**src/rtl/my_div.sv**
```systemverilog
// ============================================================================
// Module      : my_div
// Description : Signed fixed-point divider, q = (a * 2^DEC_FORMAT) / b.
//               Sign-magnitude radix-2 restoring division, one quotient bit
//               per cycle, followed by a one-cycle sign/saturate stage.
//               Optional macro MY_DIV_ROUND_EN: round to nearest, ties away
//               from zero, using one extra guard bit and one extra cycle.
//               Without it the quotient is truncated toward zero.
// Ports       : ADC_CLK   - clock, rising edge
//               RESETn    - asynchronous active-low reset
//               in_valid  - operands a/b valid
//               in_ready  - divider idle, accepts operands
//               a, b      - dividend / divisor, signed fixed point
//               q         - registered quotient, signed fixed point
//               out_valid - one-cycle pulse marking a new q
//               sat       - q was saturated (valid with out_valid)
//               div_zero  - b was zero (valid with out_valid)
// Revision    : 1.0 - initial release
// ============================================================================
`default_nettype none

module my_div #(
    parameter int DATA_WIDTH = 32,
    parameter int DEC_FORMAT = 16
) (
    input  logic                  ADC_CLK,
    input  logic                  RESETn,
    input  logic                  in_valid,
    output logic                  in_ready,
    input  logic [DATA_WIDTH-1:0] a,
    input  logic [DATA_WIDTH-1:0] b,
    output logic [DATA_WIDTH-1:0] q,
    output logic                  out_valid,
    output logic                  sat,
    output logic                  div_zero
);

`ifdef MY_DIV_ROUND_EN
    localparam int GUARD = 1;
`else
    localparam int GUARD = 0;
`endif

    // Quotient bits produced in CALC (integer + fraction + optional guard).
    localparam int QW = DATA_WIDTH + DEC_FORMAT + GUARD;
    localparam int CW = $clog2(QW + 1);
    localparam logic [CW-1:0] C_LAST = CW'(QW - 1);

    localparam logic [1:0] ST_IDLE = 2'd0;
    localparam logic [1:0] ST_CALC = 2'd1;
    localparam logic [1:0] ST_FIX  = 2'd2;

    localparam logic [QW-1:0] C_LIM_NEG = {{(QW-1){1'b0}}, 1'b1} << (DATA_WIDTH - 1);
    localparam logic [QW-1:0] C_LIM_POS = C_LIM_NEG - {{(QW-1){1'b0}}, 1'b1};
    localparam logic [DATA_WIDTH-1:0] C_MAX = {1'b0, {(DATA_WIDTH-1){1'b1}}};
    localparam logic [DATA_WIDTH-1:0] C_MIN = {1'b1, {(DATA_WIDTH-1){1'b0}}};

    logic [1:0]            state_q,  state_d;
    logic [CW-1:0]         cnt_q,    cnt_d;
    logic [QW-1:0]         shreg_q,  shreg_d;   // dividend bits out, quotient bits in
    logic [DATA_WIDTH-1:0] rem_q,    rem_d;
    logic [DATA_WIDTH-1:0] bmag_q,   bmag_d;
    logic                  neg_q,    neg_d;
    logic                  bzero_q,  bzero_d;
    logic [DATA_WIDTH-1:0] q_q,      q_d;
    logic                  ov_q,     ov_d;
    logic                  sat_q,    sat_d;
    logic                  dz_q,     dz_d;

    logic [DATA_WIDTH-1:0] w_amag;
    logic [DATA_WIDTH-1:0] w_bmag;
    logic [DATA_WIDTH:0]   w_trial;
    logic                  w_take;
    logic [DATA_WIDTH-1:0] w_rem_next;
    logic [QW-1:0]         w_mag;
    logic                  w_over;
    logic [DATA_WIDTH-1:0] w_fix_q;

    // Unsigned magnitudes; the most-negative value maps to 2^(W-1) exactly.
    assign w_amag = a[DATA_WIDTH-1] ? ({DATA_WIDTH{1'b0}} - a) : a;
    assign w_bmag = b[DATA_WIDTH-1] ? ({DATA_WIDTH{1'b0}} - b) : b;

    // Restoring step: the partial remainder is always < |b|, so the trial
    // value fits in DATA_WIDTH+1 bits and the difference in DATA_WIDTH bits.
    assign w_trial    = {rem_q, shreg_q[QW-1]};
    assign w_take     = (w_trial >= {1'b0, bmag_q});
    assign w_rem_next = w_take ? (w_trial[DATA_WIDTH-1:0] - bmag_q)
                               : w_trial[DATA_WIDTH-1:0];

`ifdef MY_DIV_ROUND_EN
    // Guard bit set means the fraction is >= 0.5: add it to round up.
    assign w_mag = (shreg_q >> 1) + QW'(shreg_q[0]);
`else
    assign w_mag = shreg_q;
`endif

    // A negative result may reach 2^(W-1); a positive one only 2^(W-1)-1.
    assign w_over = neg_q ? (w_mag > C_LIM_NEG) : (w_mag > C_LIM_POS);

    always_comb begin
        w_fix_q = w_mag[DATA_WIDTH-1:0];
        if (bzero_q || w_over) begin
            w_fix_q = neg_q ? C_MIN : C_MAX;
        end else if (neg_q) begin
            w_fix_q = {DATA_WIDTH{1'b0}} - w_mag[DATA_WIDTH-1:0];
        end
    end

    always_comb begin
        state_d = state_q;
        cnt_d   = cnt_q;
        shreg_d = shreg_q;
        rem_d   = rem_q;
        bmag_d  = bmag_q;
        neg_d   = neg_q;
        bzero_d = bzero_q;
        q_d     = q_q;
        ov_d    = 1'b0;
        sat_d   = sat_q;
        dz_d    = dz_q;
        case (state_q)
            ST_IDLE: begin
                if (in_valid) begin
                    shreg_d = QW'(w_amag) << (QW - DATA_WIDTH);
                    rem_d   = {DATA_WIDTH{1'b0}};
                    bmag_d  = w_bmag;
                    neg_d   = a[DATA_WIDTH-1] ^ b[DATA_WIDTH-1];
                    bzero_d = (b == {DATA_WIDTH{1'b0}});
                    cnt_d   = C_LAST;
                    state_d = ST_CALC;
                end
            end
            ST_CALC: begin
                shreg_d = {shreg_q[QW-2:0], w_take};
                rem_d   = w_rem_next;
                cnt_d   = cnt_q - 1'b1;
                if (cnt_q == {CW{1'b0}}) begin
                    state_d = ST_FIX;
                end
            end
            ST_FIX: begin
                q_d     = w_fix_q;
                sat_d   = bzero_q | w_over;
                dz_d    = bzero_q;
                ov_d    = 1'b1;
                state_d = ST_IDLE;
            end
            default: begin
                state_d = ST_IDLE;
            end
        endcase
    end

    always_ff @(posedge ADC_CLK or negedge RESETn) begin
        if (!RESETn) begin
            state_q <= ST_IDLE;
            cnt_q   <= {CW{1'b0}};
            shreg_q <= {QW{1'b0}};
            rem_q   <= {DATA_WIDTH{1'b0}};
            bmag_q  <= {DATA_WIDTH{1'b0}};
            neg_q   <= 1'b0;
            bzero_q <= 1'b0;
            q_q     <= {DATA_WIDTH{1'b0}};
            ov_q    <= 1'b0;
            sat_q   <= 1'b0;
            dz_q    <= 1'b0;
        end else begin
            state_q <= state_d;
            cnt_q   <= cnt_d;
            shreg_q <= shreg_d;
            rem_q   <= rem_d;
            bmag_q  <= bmag_d;
            neg_q   <= neg_d;
            bzero_q <= bzero_d;
            q_q     <= q_d;
            ov_q    <= ov_d;
            sat_q   <= sat_d;
            dz_q    <= dz_d;
        end
    end

    assign in_ready  = (state_q == ST_IDLE);
    assign q         = q_q;
    assign out_valid = ov_q;
    assign sat       = sat_q;
    assign div_zero  = dz_q;

endmodule

`default_nettype wire

```
**config.mk**
```make
export PLATFORM = ihp-sg13g2
export DESIGN_NAME = my_div
export DESIGN_NICKNAME = d
export VERILOG_FILES = /design/src/rtl/my_div.sv
export SDC_FILE = /design/constraint.sdc
export NUM_CORES = 1
export LEC_CHECK = 0
export BUFFER_PORTS_ARGS = -buffer_cell sg13g2_buf_2
export CORE_MARGIN = 22
export CORE_UTILIZATION = 50
export DETAILED_ROUTE_END_ITERATION = 10
export GPL_TIMING_DRIVEN = 0
export PLACE_DENSITY = 0.7
export SLEW_MARGIN = 20
export SYNTH_ARGS = -nofsm -noshare
export SYNTH_HDL_FRONTEND = slang
export SYNTH_SLANG_ARGS = --single-unit
```
**constraint.sdc**
```tcl
create_clock -name ADC_CLK -period 4 [get_ports ADC_CLK]
set_input_delay 0.2 -clock ADC_CLK [delete_from_list [all_inputs] [get_ports ADC_CLK]]
set_output_delay 0.2 -clock ADC_CLK [all_outputs]
set_load 0.05 [all_outputs]
```
**Word level (Yosys, flattened, before mapping)**

Cells that the tools add are included.
Widths: inputs -> output; s select.

- Flip-flop bits (word level): 157
- Output and inout port bits: 36

- $add $sub $neg: 5
- Reduce and logical (&&, ||, !) cells: 8
- Mux-type cells: 17
- Bitwise gates (word level): 2
- Order comparisons: 3
- Eq/ne operators: 4

Operator list:

| operator | count |
|---|---|
| $mux 32 | 7 |
| $pmux 48 s2 | 1 |
| $sub 1x32->32 const A | 3 |
| $pmux 32 s2 | 1 |
| $gt 48x31->1 const B | 1 |
| $gt 48x32->1 const B | 1 |
| $mux 48 | 1 |
| $ge 33x32->1 | 1 |
| $logic_not 32->1 | 1 |
| $sub 32x32->32 | 1 |
| $pmux 6 s2 | 1 |
| $logic_not 6->1 | 1 |
| $mux 6 | 1 |
| $reduce_and 2->1 | 3 |
| $sub 6x1->6 const B | 1 |
| $mux 2 | 2 |
| $ne 2x2->1 const B | 2 |
| $pmux 2 s2 | 1 |
| $eq 2x1->1 const B | 1 |
| $eq 2x2->1 const B | 1 |
| $logic_not 2->1 | 1 |
| $mux 1 | 2 |
| $reduce_bool 2->1 | 1 |
| $logic_or 1x1->1 | 1 |
| other kinds (2) | 2 |

**Longest topological paths before layout**

Gate-level depths: netlist of the first run.

- Depth in word-level cells: 4
- Gate-level depth with buffers: 17
- Gate-level depth less buffers: 12

**Worst setup path before layout of the first run**

Ideal clock, no wire load.

- Kind: input port to flip-flop
- Start: input a[1]
- End: register shreg_q[43]
- Path buffers: 4
- Cell stages on the path: 16
- Slack: 1.653 ns
- Required time: 3.874 ns
- Data arrival time: 2.220 ns
- Path through: nor4_2 nand3_1 or3_1 or3_1 buf_2 or3_1 buf_4 or4_1 or3_1 buf_2 or4_1 buf_4 or3_1 o21ai_1 xor2_1 o21ai_1

- Word-level cells in the longest chain between the ends: 4

Ends and longest elaborated chain:

| what | line | source |
|---|---|---|
| from (decl) | 30 | `input logic [DATA_WIDTH-1:0] a,` |
| $sub 1x32->32 | 80 | `assign w_amag = a[DATA_WIDTH-1] ? ({DATA_WIDTH{1'b0}} - a) : a;` |
| $mux 32 | 80 |  |
| $mux 48 | 123 | `if (in_valid) begin` |
| $pmux 48 s2 | 121 | `case (state_q)` |
| to (signal assigned) | 158 | `shreg_q <= {QW{1'b0}};` |
| to (signal assigned) | 170 | `shreg_q <= shreg_d;` |
| to (decl) | 60 | `logic [QW-1:0] shreg_q, shreg_d;` |

Every way passes these cells. The select of a mux whose other input is x is not followed.
A chain may end at the register's enable or synchronous reset.

**Worst setup path in the final report of the first run**

- Start: register rem_q[0]
- End: register rem_q[27]

- Word-level cells in the longest chain between the ends: 3
- Elaborated cells between the ends (all ways): 4

Ends and longest elaborated chain:

| what | line | source |
|---|---|---|
| from (decl) | 61 | `logic [DATA_WIDTH-1:0] rem_q, rem_d;` |
| from (signal assigned) | 159 | `rem_q <= {DATA_WIDTH{1'b0}};` |
| from (signal assigned) | 171 | `rem_q <= rem_d;` |
| $sub 32x32->32 / $ge 33x32->1 (equally long branches) | 87, 86 |  |
| $mux 32 (*) | 87 | `assign w_rem_next = w_take ? (w_trial[DATA_WIDTH-1:0] - bmag_q)` |
| $pmux 32 s2 (*) | 121 |  |

Mark *: on every way between the ends. The rest lies on a longest branch, timed or not.

==> results of run 1 <==
power groups by stage:
stage                     Clock, mW  Combinational [mW]  Sequential (mW)
final                          1.74               0.866             2.27
after global routing           1.81               0.949             2.27
after CTS                      1.74               0.853             2.26
after detailed placement          0               0.845             2.28
after global placement            0               0.805             2.29
after floorplan                   0               0.636             2.26
cells by family (layout without fill, tap and decap cells):
logic type / Yosys count / in the layout / synth area share
AND/OR/NAND/NOR: 426 / 426 / 0.199
XOR/XNOR: 121 / 121 / 0.0924
flip-flops: 157 / 157 / 0.405
buffers and inverters: 223 / 467 / 0.0784
multiplexers: 10 / 10 / 0.00955
AO/OA/AOI/OAI: 398 / 398 / 0.216
path summary, 6_finish.rpt:
check / cells past startpoint / start / endpoint / slack (ns)
max: 19 / rem_q[0] / rem_q[27] / 1.18
min: 3 / b[0] / bmag_q[0] / 0.04
max reg2reg: 19 / rem_q[0] / rem_q[27] / 1.18
min reg2reg: 1 / cnt_q[5] / state_q[1] / 0.27
max in group asynchronous: 5 / RESETn / shreg_q[1] / 3.02
min in group asynchronous: 2 / RESETn / rem_q[2] / 0.22
cell usage after synthesis:
cell and n:
buf_2 14, nand2b_2 2, nand4_1 17, xor2_1 63, a22oi_1 77, buf_1 104, nand2_1 142, and3_1 3
xnor2_1 58, nor3_1 26, nor2b_1 41, nand2b_1 44, nor4_2 5, a21oi_1 57, nor2_2 1, nor3_2 4
nand3b_1 3, nand3_1 27, or4_1 7, buf_4 4, and2_1 13, a21o_1 32, inv_1 101, mux2_1 10
nand2_2 1, nor4_1 14, or2_1 15, o21ai_1 187, dfrbpq_1 157, nor2_1 51, or3_1 10, a221oi_1 45
worst min-delay path: cells and delay by family:
kind | cells | cell delay [ns]
and+or+nand+nor | 1 | 0.04
AOI/OAI and AO/OA | 1 | 0.04
buffers and inverters | 1 | 0.08
layer usage:
metal / vias up / routed length, um
Metal1: 5213 / -
Metal2: 4749 / 21200
Metal4: 7 / 2510
Metal5: - / 37
Metal3: 432 / 20500
state kept, by name, indices dropped and copies added, names as in the netlist:
name / count
rem_q: 32
bzero_q: 1
sat: 1
div_zero: 1
bmag_q: 32
cnt_q: 6
neg_q: 1
shreg_q: 48
out_valid: 1
q: 32
state_q: 2
area by class of cell:
type                            instances  area, um^2  area share
Buffer                                122         940      0.0425
Clock inverter                          3        16.3    0.000739
Timing Repair Buffer                  192        1570      0.0713
Clock buffer                           49        1500      0.0681
Sequential cell                       157        7690       0.348
Inverter                              101         550      0.0249
Multi-Input combinational cell        955        9820       0.444
==> out/results.tsv, run 1 <==
stage	metric	value	unit
synthesis	Distinct cells, synth	32	
worst_setup_path	Arrival @ worst endpoint	3.05	ns
synthesis	Post-Syn Area	0.0190	mm^2
final_layout	Finished Cell Area	0.0221	mm^2
drt	final WL	44200	um
floorplanning	die width	239	um
worst_setup_path	kind of critical path	reg -> reg	
final_layout	commonest non-fill, non-tap cell in the layout	buf_1	
timing	max-fanout violation count	1	
synthesis	post-synthesis cell count	1335	
worst_setup_path	critical path launch point type	register	
timing	Slew @ Worst Pin	0.589	ns
clock_tree	Post-CTS Setup Bufs	0	
final_layout	nets	1645	
timing	slack of the critical path	1.18	ns
worst_setup_path	Worst Path Buf+Inv	7	
final_layout	n_diodes	0	
place	DP Area	0.0206	mm^2
worst_setup_path	crit-path cells	buf_1 -> nand2b_1 -> a221oi_1 -> or2_1 -> a221oi_1 -> a21o_1 -> buf_2 -> buf_1 -> a21o_1 -> a21oi_1 -> o21ai_1 -> buf_1 -> a22oi_1 -> buf_1 -> buf_2 -> buf_1 -> nand2_1 -> xor2_1 -> o21ai_1	
final_layout	Post-Layout Cell Count	1579	
drt	DRC violations left	0	
global_routing	Metal3 Track Usage GR	0.170	
global_routing	initial antenna violation count	0	
timing	Final Critical Period	2.82	ns
worst_hold_path	HP Class	in -> reg	
drt	wire per inst	28.0	um
global_routing	vias in the first global route	10184	
place	dpl ws	1.23	ns
final_layout	area grow syn2layout	16.3	%
run_status	status	finished with violations	
global_routing	largest net degree at the start of global routing	17	
timing	RSZ-0062 raised after global routing	false	
worst_setup_path	Critical Path RT	4.23	ns
clock_tree	root buf cell	buf_8	
synthesis	area leader, netlist	dfrbpq_1	
place	Final GP Congestion	0.536	
power	NetSw	1.11	mW
floorplanning	total core area	0.0375	mm^2
synthesis	Syn Nets	1402	
synthesis	top post-synthesis cells by area	dfrbpq_1, o21ai_1, nand2_1	
drt	ANT nets after route	0	
clock_tree	cts hold-fix bufs	0	
worst_setup_path	CP peak stage delay	0.23	ns
timing	period utilization	0.704	
floorplanning	die area	0.0571	mm^2
final_layout	most frequent cells in the layout	buf_1, o21ai_1, dfrbpq_1, nand2_1, buf_2	
floorplanning	I/O Pins	103	
run_status	violated checks	max-fanout violations	
power	logic gate share of total power	0.178	
worst_setup_path	cell mode on critical path	buf_1	
global_routing	GRT Max-Usage Layer	Metal2	
worst_setup_path	crit path max-delay cell type	a221oi_1	
global_routing	grt Metal4 use	0.00190	
place	IO buf count	100	
floorplanning	# rows	51	
timing	Final Setup Violations	0	
power	PwrDens	220	mW/mm^2
floorplanning	tap cells	0	
power	Seq pwr share	0.465	
power	Int Power	3.76	mW
synthesis	#FFs+latches synth	157	
drt	DRT iter0 DRCs	553	
worst_setup_path	CP top delay family	compound AO/OA/AOI/OAI gates	
floorplanning	Initial Util	0.507	
global_routing	grt total ovfl	0	
synthesis	average size of a mapped cell	14.2	um^2
clock_tree	clock latency at the later pin of the worst-skew pair	0.38	ns
place	Final HPWL DP	34600	um
drt	via count	10401	
timing	max-slew violation count	0	
timing	final setup TNS	0	ns
clock_tree	cts repair resizes	0	
power	Max VDD drop	6.42	mV
run	number of max-cap violations	0	
global_routing	Metal2 Use GR	0.243	
power	Overall Power	4.87	mW
clock_tree	clock sink total	157	
final_layout	fillers	2045	
timing	Worst slew margin	0.765	
power	clock network power share	0.357	
clock_tree	Clock Path Buffers	3	
clock_tree	htree depth	5	
place	dpl cells	1527	
final_layout	layout cell share with drive strength beyond 1	0.114	
worst_setup_path	CP max FO	8	
timing	fmax	355	MHz
final_layout	Post-Route Utilization	0.590	
drt	routed vias/inst	6.59	
power	switching power share of the total	0.228	
synthesis	Ys Warns	1	
global_routing	GRT Util Overall	0.102	
timing	WHS	0.0387	ns
clock_tree	Worst-path clk slew	0.03	ns
power	Leakage	1090	nW
global_routing	first-pass GRT wire length	68700	um
clock_tree	cts bufs inserted	49	
floorplanning	Die H	239	um
worst_setup_path	Worst setup EP type	register	
synthesis	post-synth top area share	0.405	
timing	final-report hold violation count	0	
timing	clk_skew	0.0106	ns
synthesis	sequential share of the synthesized area	0.405	
drt	drt first pass iters	4	
clock_tree	CTS tree	built	
(Power assumes the default switching activity.)
==> run 2: changes to the inputs <==
clock period = 2.8 ns   (was 4 ns; I/O delays follow)
==> run 2 against run 1 <==
Net effect:
- the flow still finishes with violations (max-fanout violations)
- power increased by 44%
- global-route usage up 0.11 points
- sequential share of layout area shrank 0.87 points
- first-iteration DRC count increased by 5.6%
- setup slack worse by 1.0 ns
- largest cell class unchanged
- largest power group unchanged
- die area stayed put
==> out/results.tsv, run 2 (synthesis results as in run 1) <==
stage	metric	value	unit
global_routing	GRT Util Overall	0.103	
timing	fmax	380	MHz
floorplanning	I/O Pins	103	
timing	final setup TNS	0	ns
final_layout	layout cell share with drive strength beyond 1	0.115	
worst_hold_path	HP Class	in -> reg	
drt	ANT nets after route	0	
timing	max-slew violation count	0	
place	Final HPWL DP	34600	um
clock_tree	Clock Path Buffers	3	
drt	DRT iter0 DRCs	584	
drt	drt first pass iters	5	
final_layout	commonest non-fill, non-tap cell in the layout	buf_1	
worst_setup_path	crit path max-delay cell type	dfrbpq_1	
power	Max VDD drop	9.10	mV
clock_tree	cts bufs inserted	49	
clock_tree	clock latency at the later pin of the worst-skew pair	0.38	ns
final_layout	n_diodes	0	
drt	final WL	44800	um
timing	Final Critical Period	2.63	ns
global_routing	initial antenna violation count	0	
clock_tree	root buf cell	buf_8	
drt	DRC violations left	0	
floorplanning	die width	239	um
clock_tree	htree depth	5	
final_layout	Post-Layout Cell Count	1615	
global_routing	largest net degree at the start of global routing	17	
clock_tree	Worst-path clk slew	0.03	ns
drt	wire per inst	27.8	um
timing	Worst slew margin	0.764	
clock_tree	CTS tree	built	
place	Final GP Congestion	0.536	
worst_setup_path	Critical Path RT	3.06	ns
floorplanning	Die H	239	um
clock_tree	clock sink total	157	
final_layout	max reg flops	48	
timing	WHS	0.0194	ns
global_routing	first-pass GRT wire length	69500	um
final_layout	Largest Register	shreg_q	
timing	max-fanout violation count	1	
power	Leakage	1070	nW
global_routing	vias in the first global route	10300	
worst_setup_path	CP peak stage delay	0.24	ns
run_status	status	finished with violations	
timing	period utilization	0.940	
timing	Final Setup Violations	0	
power	PwrDens	309	mW/mm^2
floorplanning	# rows	51	
run_status	violated checks	max-fanout violations	
drt	via count	10517	
final_layout	most frequent cells in the layout	buf_1, o21ai_1, dfrbpq_1, nand2_1, buf_2	
worst_setup_path	CP max FO	8	
power	Overall Power	6.99	mW
worst_setup_path	Arrival @ worst endpoint	2.89	ns
drt	routed vias/inst	6.51	
floorplanning	Initial Util	0.507	
final_layout	area grow syn2layout	19.3	%
global_routing	grt total ovfl	0	
timing	RSZ-0062 raised after global routing	false	
floorplanning	tap cells	0	
final_layout	Post-Route Utilization	0.605	
timing	final-report hold violation count	0	
run	number of max-cap violations	0	
place	dpl cells	1527	
worst_setup_path	critical path launch point type	register	
worst_setup_path	Worst setup EP type	register	
timing	clk_skew	0.0120	ns
worst_setup_path	kind of critical path	reg -> reg	
floorplanning	total core area	0.0375	mm^2
final_layout	nets	1681	
timing	Slew @ Worst Pin	0.592	ns
worst_setup_path	crit-path cells	nor4_2 -> nand4_1 -> buf_2 -> nor4_2 -> and2_1 -> nand2b_2 -> nor3_2 -> nand3_1 -> o21ai_1 -> nand2_2 -> buf_4 -> buf_1 -> a21o_1 -> a221oi_1 -> a21o_1	
floorplanning	die area	0.0571	mm^2
place	IO buf count	100	
run 2: path summary, 6_finish.rpt:
| check | from | slack (ns) | cells past startpoint | end |
|---|---|---|---|---|
| worst max-delay path | shreg_q[5] | 0.17 | 15 | q[6] |
| worst min-delay path | a[12] | 0.02 | 3 | shreg_q[28] |
| worst max register to register | shreg_q[5] | 0.17 | 15 | q[6] |
| worst min register to register | cnt_q[5] | 0.27 | 1 | state_q[1] |
| max in group asynchronous | RESETn | 1.89 | 5 | shreg_q[1] |
| min in group asynchronous | RESETn | 0.16 | 2 | rem_q[2] |
run 2: worst max-delay path, delay by kind of cell, from the launching register on:
family | cells | cell delay [ns]
compound gates | 4 | 0.65
buf+inv | 3 | 0.41
simple gates | 8 | 1.22
flops | 1 | 0.24
run 2: area by class of cell:
type | instances | area [um^2]
plain buffers | 121 | 933
clock buffers | 49 | 1500
clock inverters | 3 | 16.3
fillers | 1997 | 14800
inverters | 101 | 550
multi-input cells | 955 | 9840
flip-flops and latches | 157 | 7690
repair buffers | 229 | 2130
run 2: what timing repair did:
action	4_1_cts	5_1_grt
hold buffers	30	1
endpoints found under the hold margin	31	1
setup buffers	0	6
resized for setup	0	4
setup endpoints to repair	0	37
run 2: per-stage QoR:
stage | cell area [um^2] | setup slack (ns)
2_1_floorplan | 19000 | 0.513
3_3_place_gp | 19900 | 0.149
3_5_place_dp | 20600 | 0.0314
4_1_cts | 22600 | 0.00795
5_1_grt | 22700 | 0.0274
6_report | 22700 | 0.168
run 2: routing by layer:
| layer | vias up | wire length (um) | GRT usage | share of wire |
|---|---|---|---|---|
| Metal5 | - | 25 | 0 | 0.00056 |
| Metal4 | 6 | 2550 | 0.00206 | 0.057 |
| Metal3 | 426 | 20500 | 0.171 | 0.46 |
| Metal2 | 4803 | 21800 | 0.247 | 0.49 |
| Metal1 | 5282 | - | - | - |
run 2: where the power goes:
group	internal, mW	switching, mW
logic	0.538	0.735
clock network	1.70	0.786
registers	3.15	0.0823
total	5.39	1.60
==> run 3: changes to the inputs <==
CAP_MARGIN = 30   (was unset)
SETUP_SLACK_MARGIN = 0.4   (was unset)
==> run 3 against run 2 <==
Net effect:
- die area unchanged
- non-clock buffer count increased by 54
- register-to-register slack better by 0.22 ns
- wire length up 2.8%
- via count up 2.3%
- the flow still finishes with violations (max-fanout violations)
- critical endpoint is now q[5]
- global-route usage about the same
- hold slack gained 0.0035 ns
- first-iteration DRC count increased by 5.3%
- fmax rose by 9.0%
- critical path depth up 4
- final cell count is 3.3% higher
==> out/results.tsv, run 3 (synthesis results as in run 1) <==
stage	metric	value	unit
global_routing	first-pass GRT wire length	69700	um
run_status	violated checks	max-fanout violations	
worst_setup_path	Worst setup EP type	register	
place	DP Area	0.0206	mm^2
run	number of max-cap violations	0	
global_routing	grt Metal4 use	0.00206	
worst_setup_path	Arrival @ worst endpoint	2.67	ns
global_routing	Metal2 Use GR	0.248	
drt	drt first pass iters	5	
floorplanning	Die H	239	um
worst_setup_path	Worst Path Buf+Inv	8	
timing	period utilization	0.863	
floorplanning	I/O Pins	103	
final_layout	n_diodes	0	
worst_setup_path	CP max FO	6	
drt	wire per inst	27.6	um
power	Overall Power	7.09	mW
drt	DRT iter0 DRCs	615	
worst_setup_path	CP top delay family	simple AND/OR/NAND/NOR gates	
worst_setup_path	crit-path cells	buf_4 -> nor4_2 -> nand4_1 -> buf_2 -> nor4_2 -> and2_1 -> nand2b_2 -> nor3_2 -> nand3_1 -> o21ai_1 -> buf_1 -> buf_1 -> buf_1 -> buf_1 -> buf_1 -> buf_2 -> nand3_1 -> a221oi_1 -> a21o_1	
clock_tree	Worst-path clk slew	0.03	ns
global_routing	initial antenna violation count	0	
timing	Worst slew margin	0.860	
worst_hold_path	HP Class	in -> reg	
global_routing	GRT Util Overall	0.103	
timing	RSZ-0062 raised after global routing	true	
worst_setup_path	kind of critical path	reg -> reg	
timing	clk_skew	0.00936	ns
clock_tree	clock latency at the later pin of the worst-skew pair	0.37	ns
worst_setup_path	Critical Path RT	3.06	ns
timing	WHS	0.0229	ns
final_layout	area grow syn2layout	23.8	%
clock_tree	htree depth	5	
worst_setup_path	CP peak stage delay	0.18	ns
place	Final GP Congestion	0.536	
global_routing	GRT Max-Usage Layer	Metal2	
drt	routed vias/inst	6.45	
global_routing	Metal3 Track Usage GR	0.171	
place	dpl cells	1527	
timing	slack of the critical path	0.385	ns
final_layout	Largest Register	shreg_q	
final_layout	Post-Layout Cell Count	1669	
timing	max-slew violation count	0	
clock_tree	cts bufs inserted	49	
drt	via count	10764	
drt	final WL	46100	um
global_routing	grt total ovfl	0	
final_layout	most frequent cells in the layout	buf_1, o21ai_1, dfrbpq_1, nand2_1, buf_2	
floorplanning	total core area	0.0375	mm^2
timing	max-fanout violation count	1	
timing	final-report hold violation count	0	
global_routing	vias in the first global route	10343	
clock_tree	CTS tree	built	
clock_tree	Clock Path Buffers	3	
timing	final setup TNS	0	ns
clock_tree	root buf cell	buf_8	
timing	Slew @ Worst Pin	0.351	ns
final_layout	max reg flops	48	
timing	Final Setup Violations	0	
power	Leakage	1030	nW
place	dpl ws	0.0314	ns
final_layout	Finished Cell Area	0.0235	mm^2
timing	Final Critical Period	2.42	ns
floorplanning	# rows	51	
clock_tree	clock sink total	157	
final_layout	nets	1735	
place	Final HPWL DP	34600	um
final_layout	layout cell share with drive strength beyond 1	0.135	
worst_setup_path	cell mode on critical path	buf_1	
worst_setup_path	crit path max-delay cell type	nor4_2	
final_layout	Post-Route Utilization	0.628	
floorplanning	tap cells	0	
global_routing	largest net degree at the start of global routing	17	
floorplanning	die area	0.0571	mm^2
final_layout	commonest non-fill, non-tap cell in the layout	buf_1	
drt	ANT nets after route	0	
place	IO buf count	100	
power	PwrDens	301	mW/mm^2
run_status	status	finished with violations	
timing	fmax	414	MHz
power	Max VDD drop	9.63	mV
drt	DRC violations left	0	
floorplanning	Initial Util	0.507	
floorplanning	die width	239	um
worst_setup_path	critical path launch point type	register	
-- run 3: cell type report --
type                    count  area (um^2)
fillers                  1943        14000
multi-input cells         955         9950
plain buffers             122         1070
flip-flops and latches    157         7690
clock buffers              49         1500
clock inverters             3         16.3
repair buffers            282         2740
inverters                 101          550
-- run 3: repair_timing --
item                       in CTS  in global routing
setup endpoints to repair      53                 60
resized for setup              21                 52
hold endpoints to repair       31                  1
hold buffers                   30                  1
pin swaps                      10                 41
setup buffers                  15                 44
-- run 3: metal layers --
metal   part of all wire  wire length, um  vias to the layer above
Metal5            0.0020               90                        -
Metal4             0.060             2750                       14
Metal1                 -                -                     5397
Metal3              0.45            20600                      447
Metal2              0.49            22700                     4906
-- run 3: power by group --
part | switching [mW] | internal, mW
Clock | 0.785 | 1.70
Combinational | 0.775 | 0.592
Sequential | 0.0828 | 3.15
-- run 3: worst paths after layout --
| kind | startpoint | endpoint | slack (ns) | depth (start not counted) |
|---|---|---|---|---|
| setup / recovery | shreg_q[2] | q[5] | 0.38 | 19 |
| hold / removal | a[12] | shreg_q[28] | 0.02 | 3 |
| setup reg to reg | shreg_q[2] | q[5] | 0.38 | 19 |
| hold reg to reg | cnt_q[5] | state_q[1] | 0.27 | 1 |
| max in group asynchronous | RESETn | shreg_q[1] | 1.89 | 5 |
| min in group asynchronous | RESETn | rem_q[2] | 0.15 | 2 |
-- run 3: worst register-to-register path: stages, from the launching register on --
cell and delay, ns:
dfrbpq_1 0.17, buf_4 0.09, nor4_2 0.18, nand4_1 0.13, buf_2 0.13, nor4_2 0.15, and2_1 0.14, nand2b_2 0.08
nor3_2 0.12, nand3_1 0.14, o21ai_1 0.17, buf_1 0.11, buf_1 0.07, buf_1 0.06, buf_1 0.07, buf_1 0.07
buf_2 0.08, nand3_1 0.08, a221oi_1 0.17, a21o_1 0.10
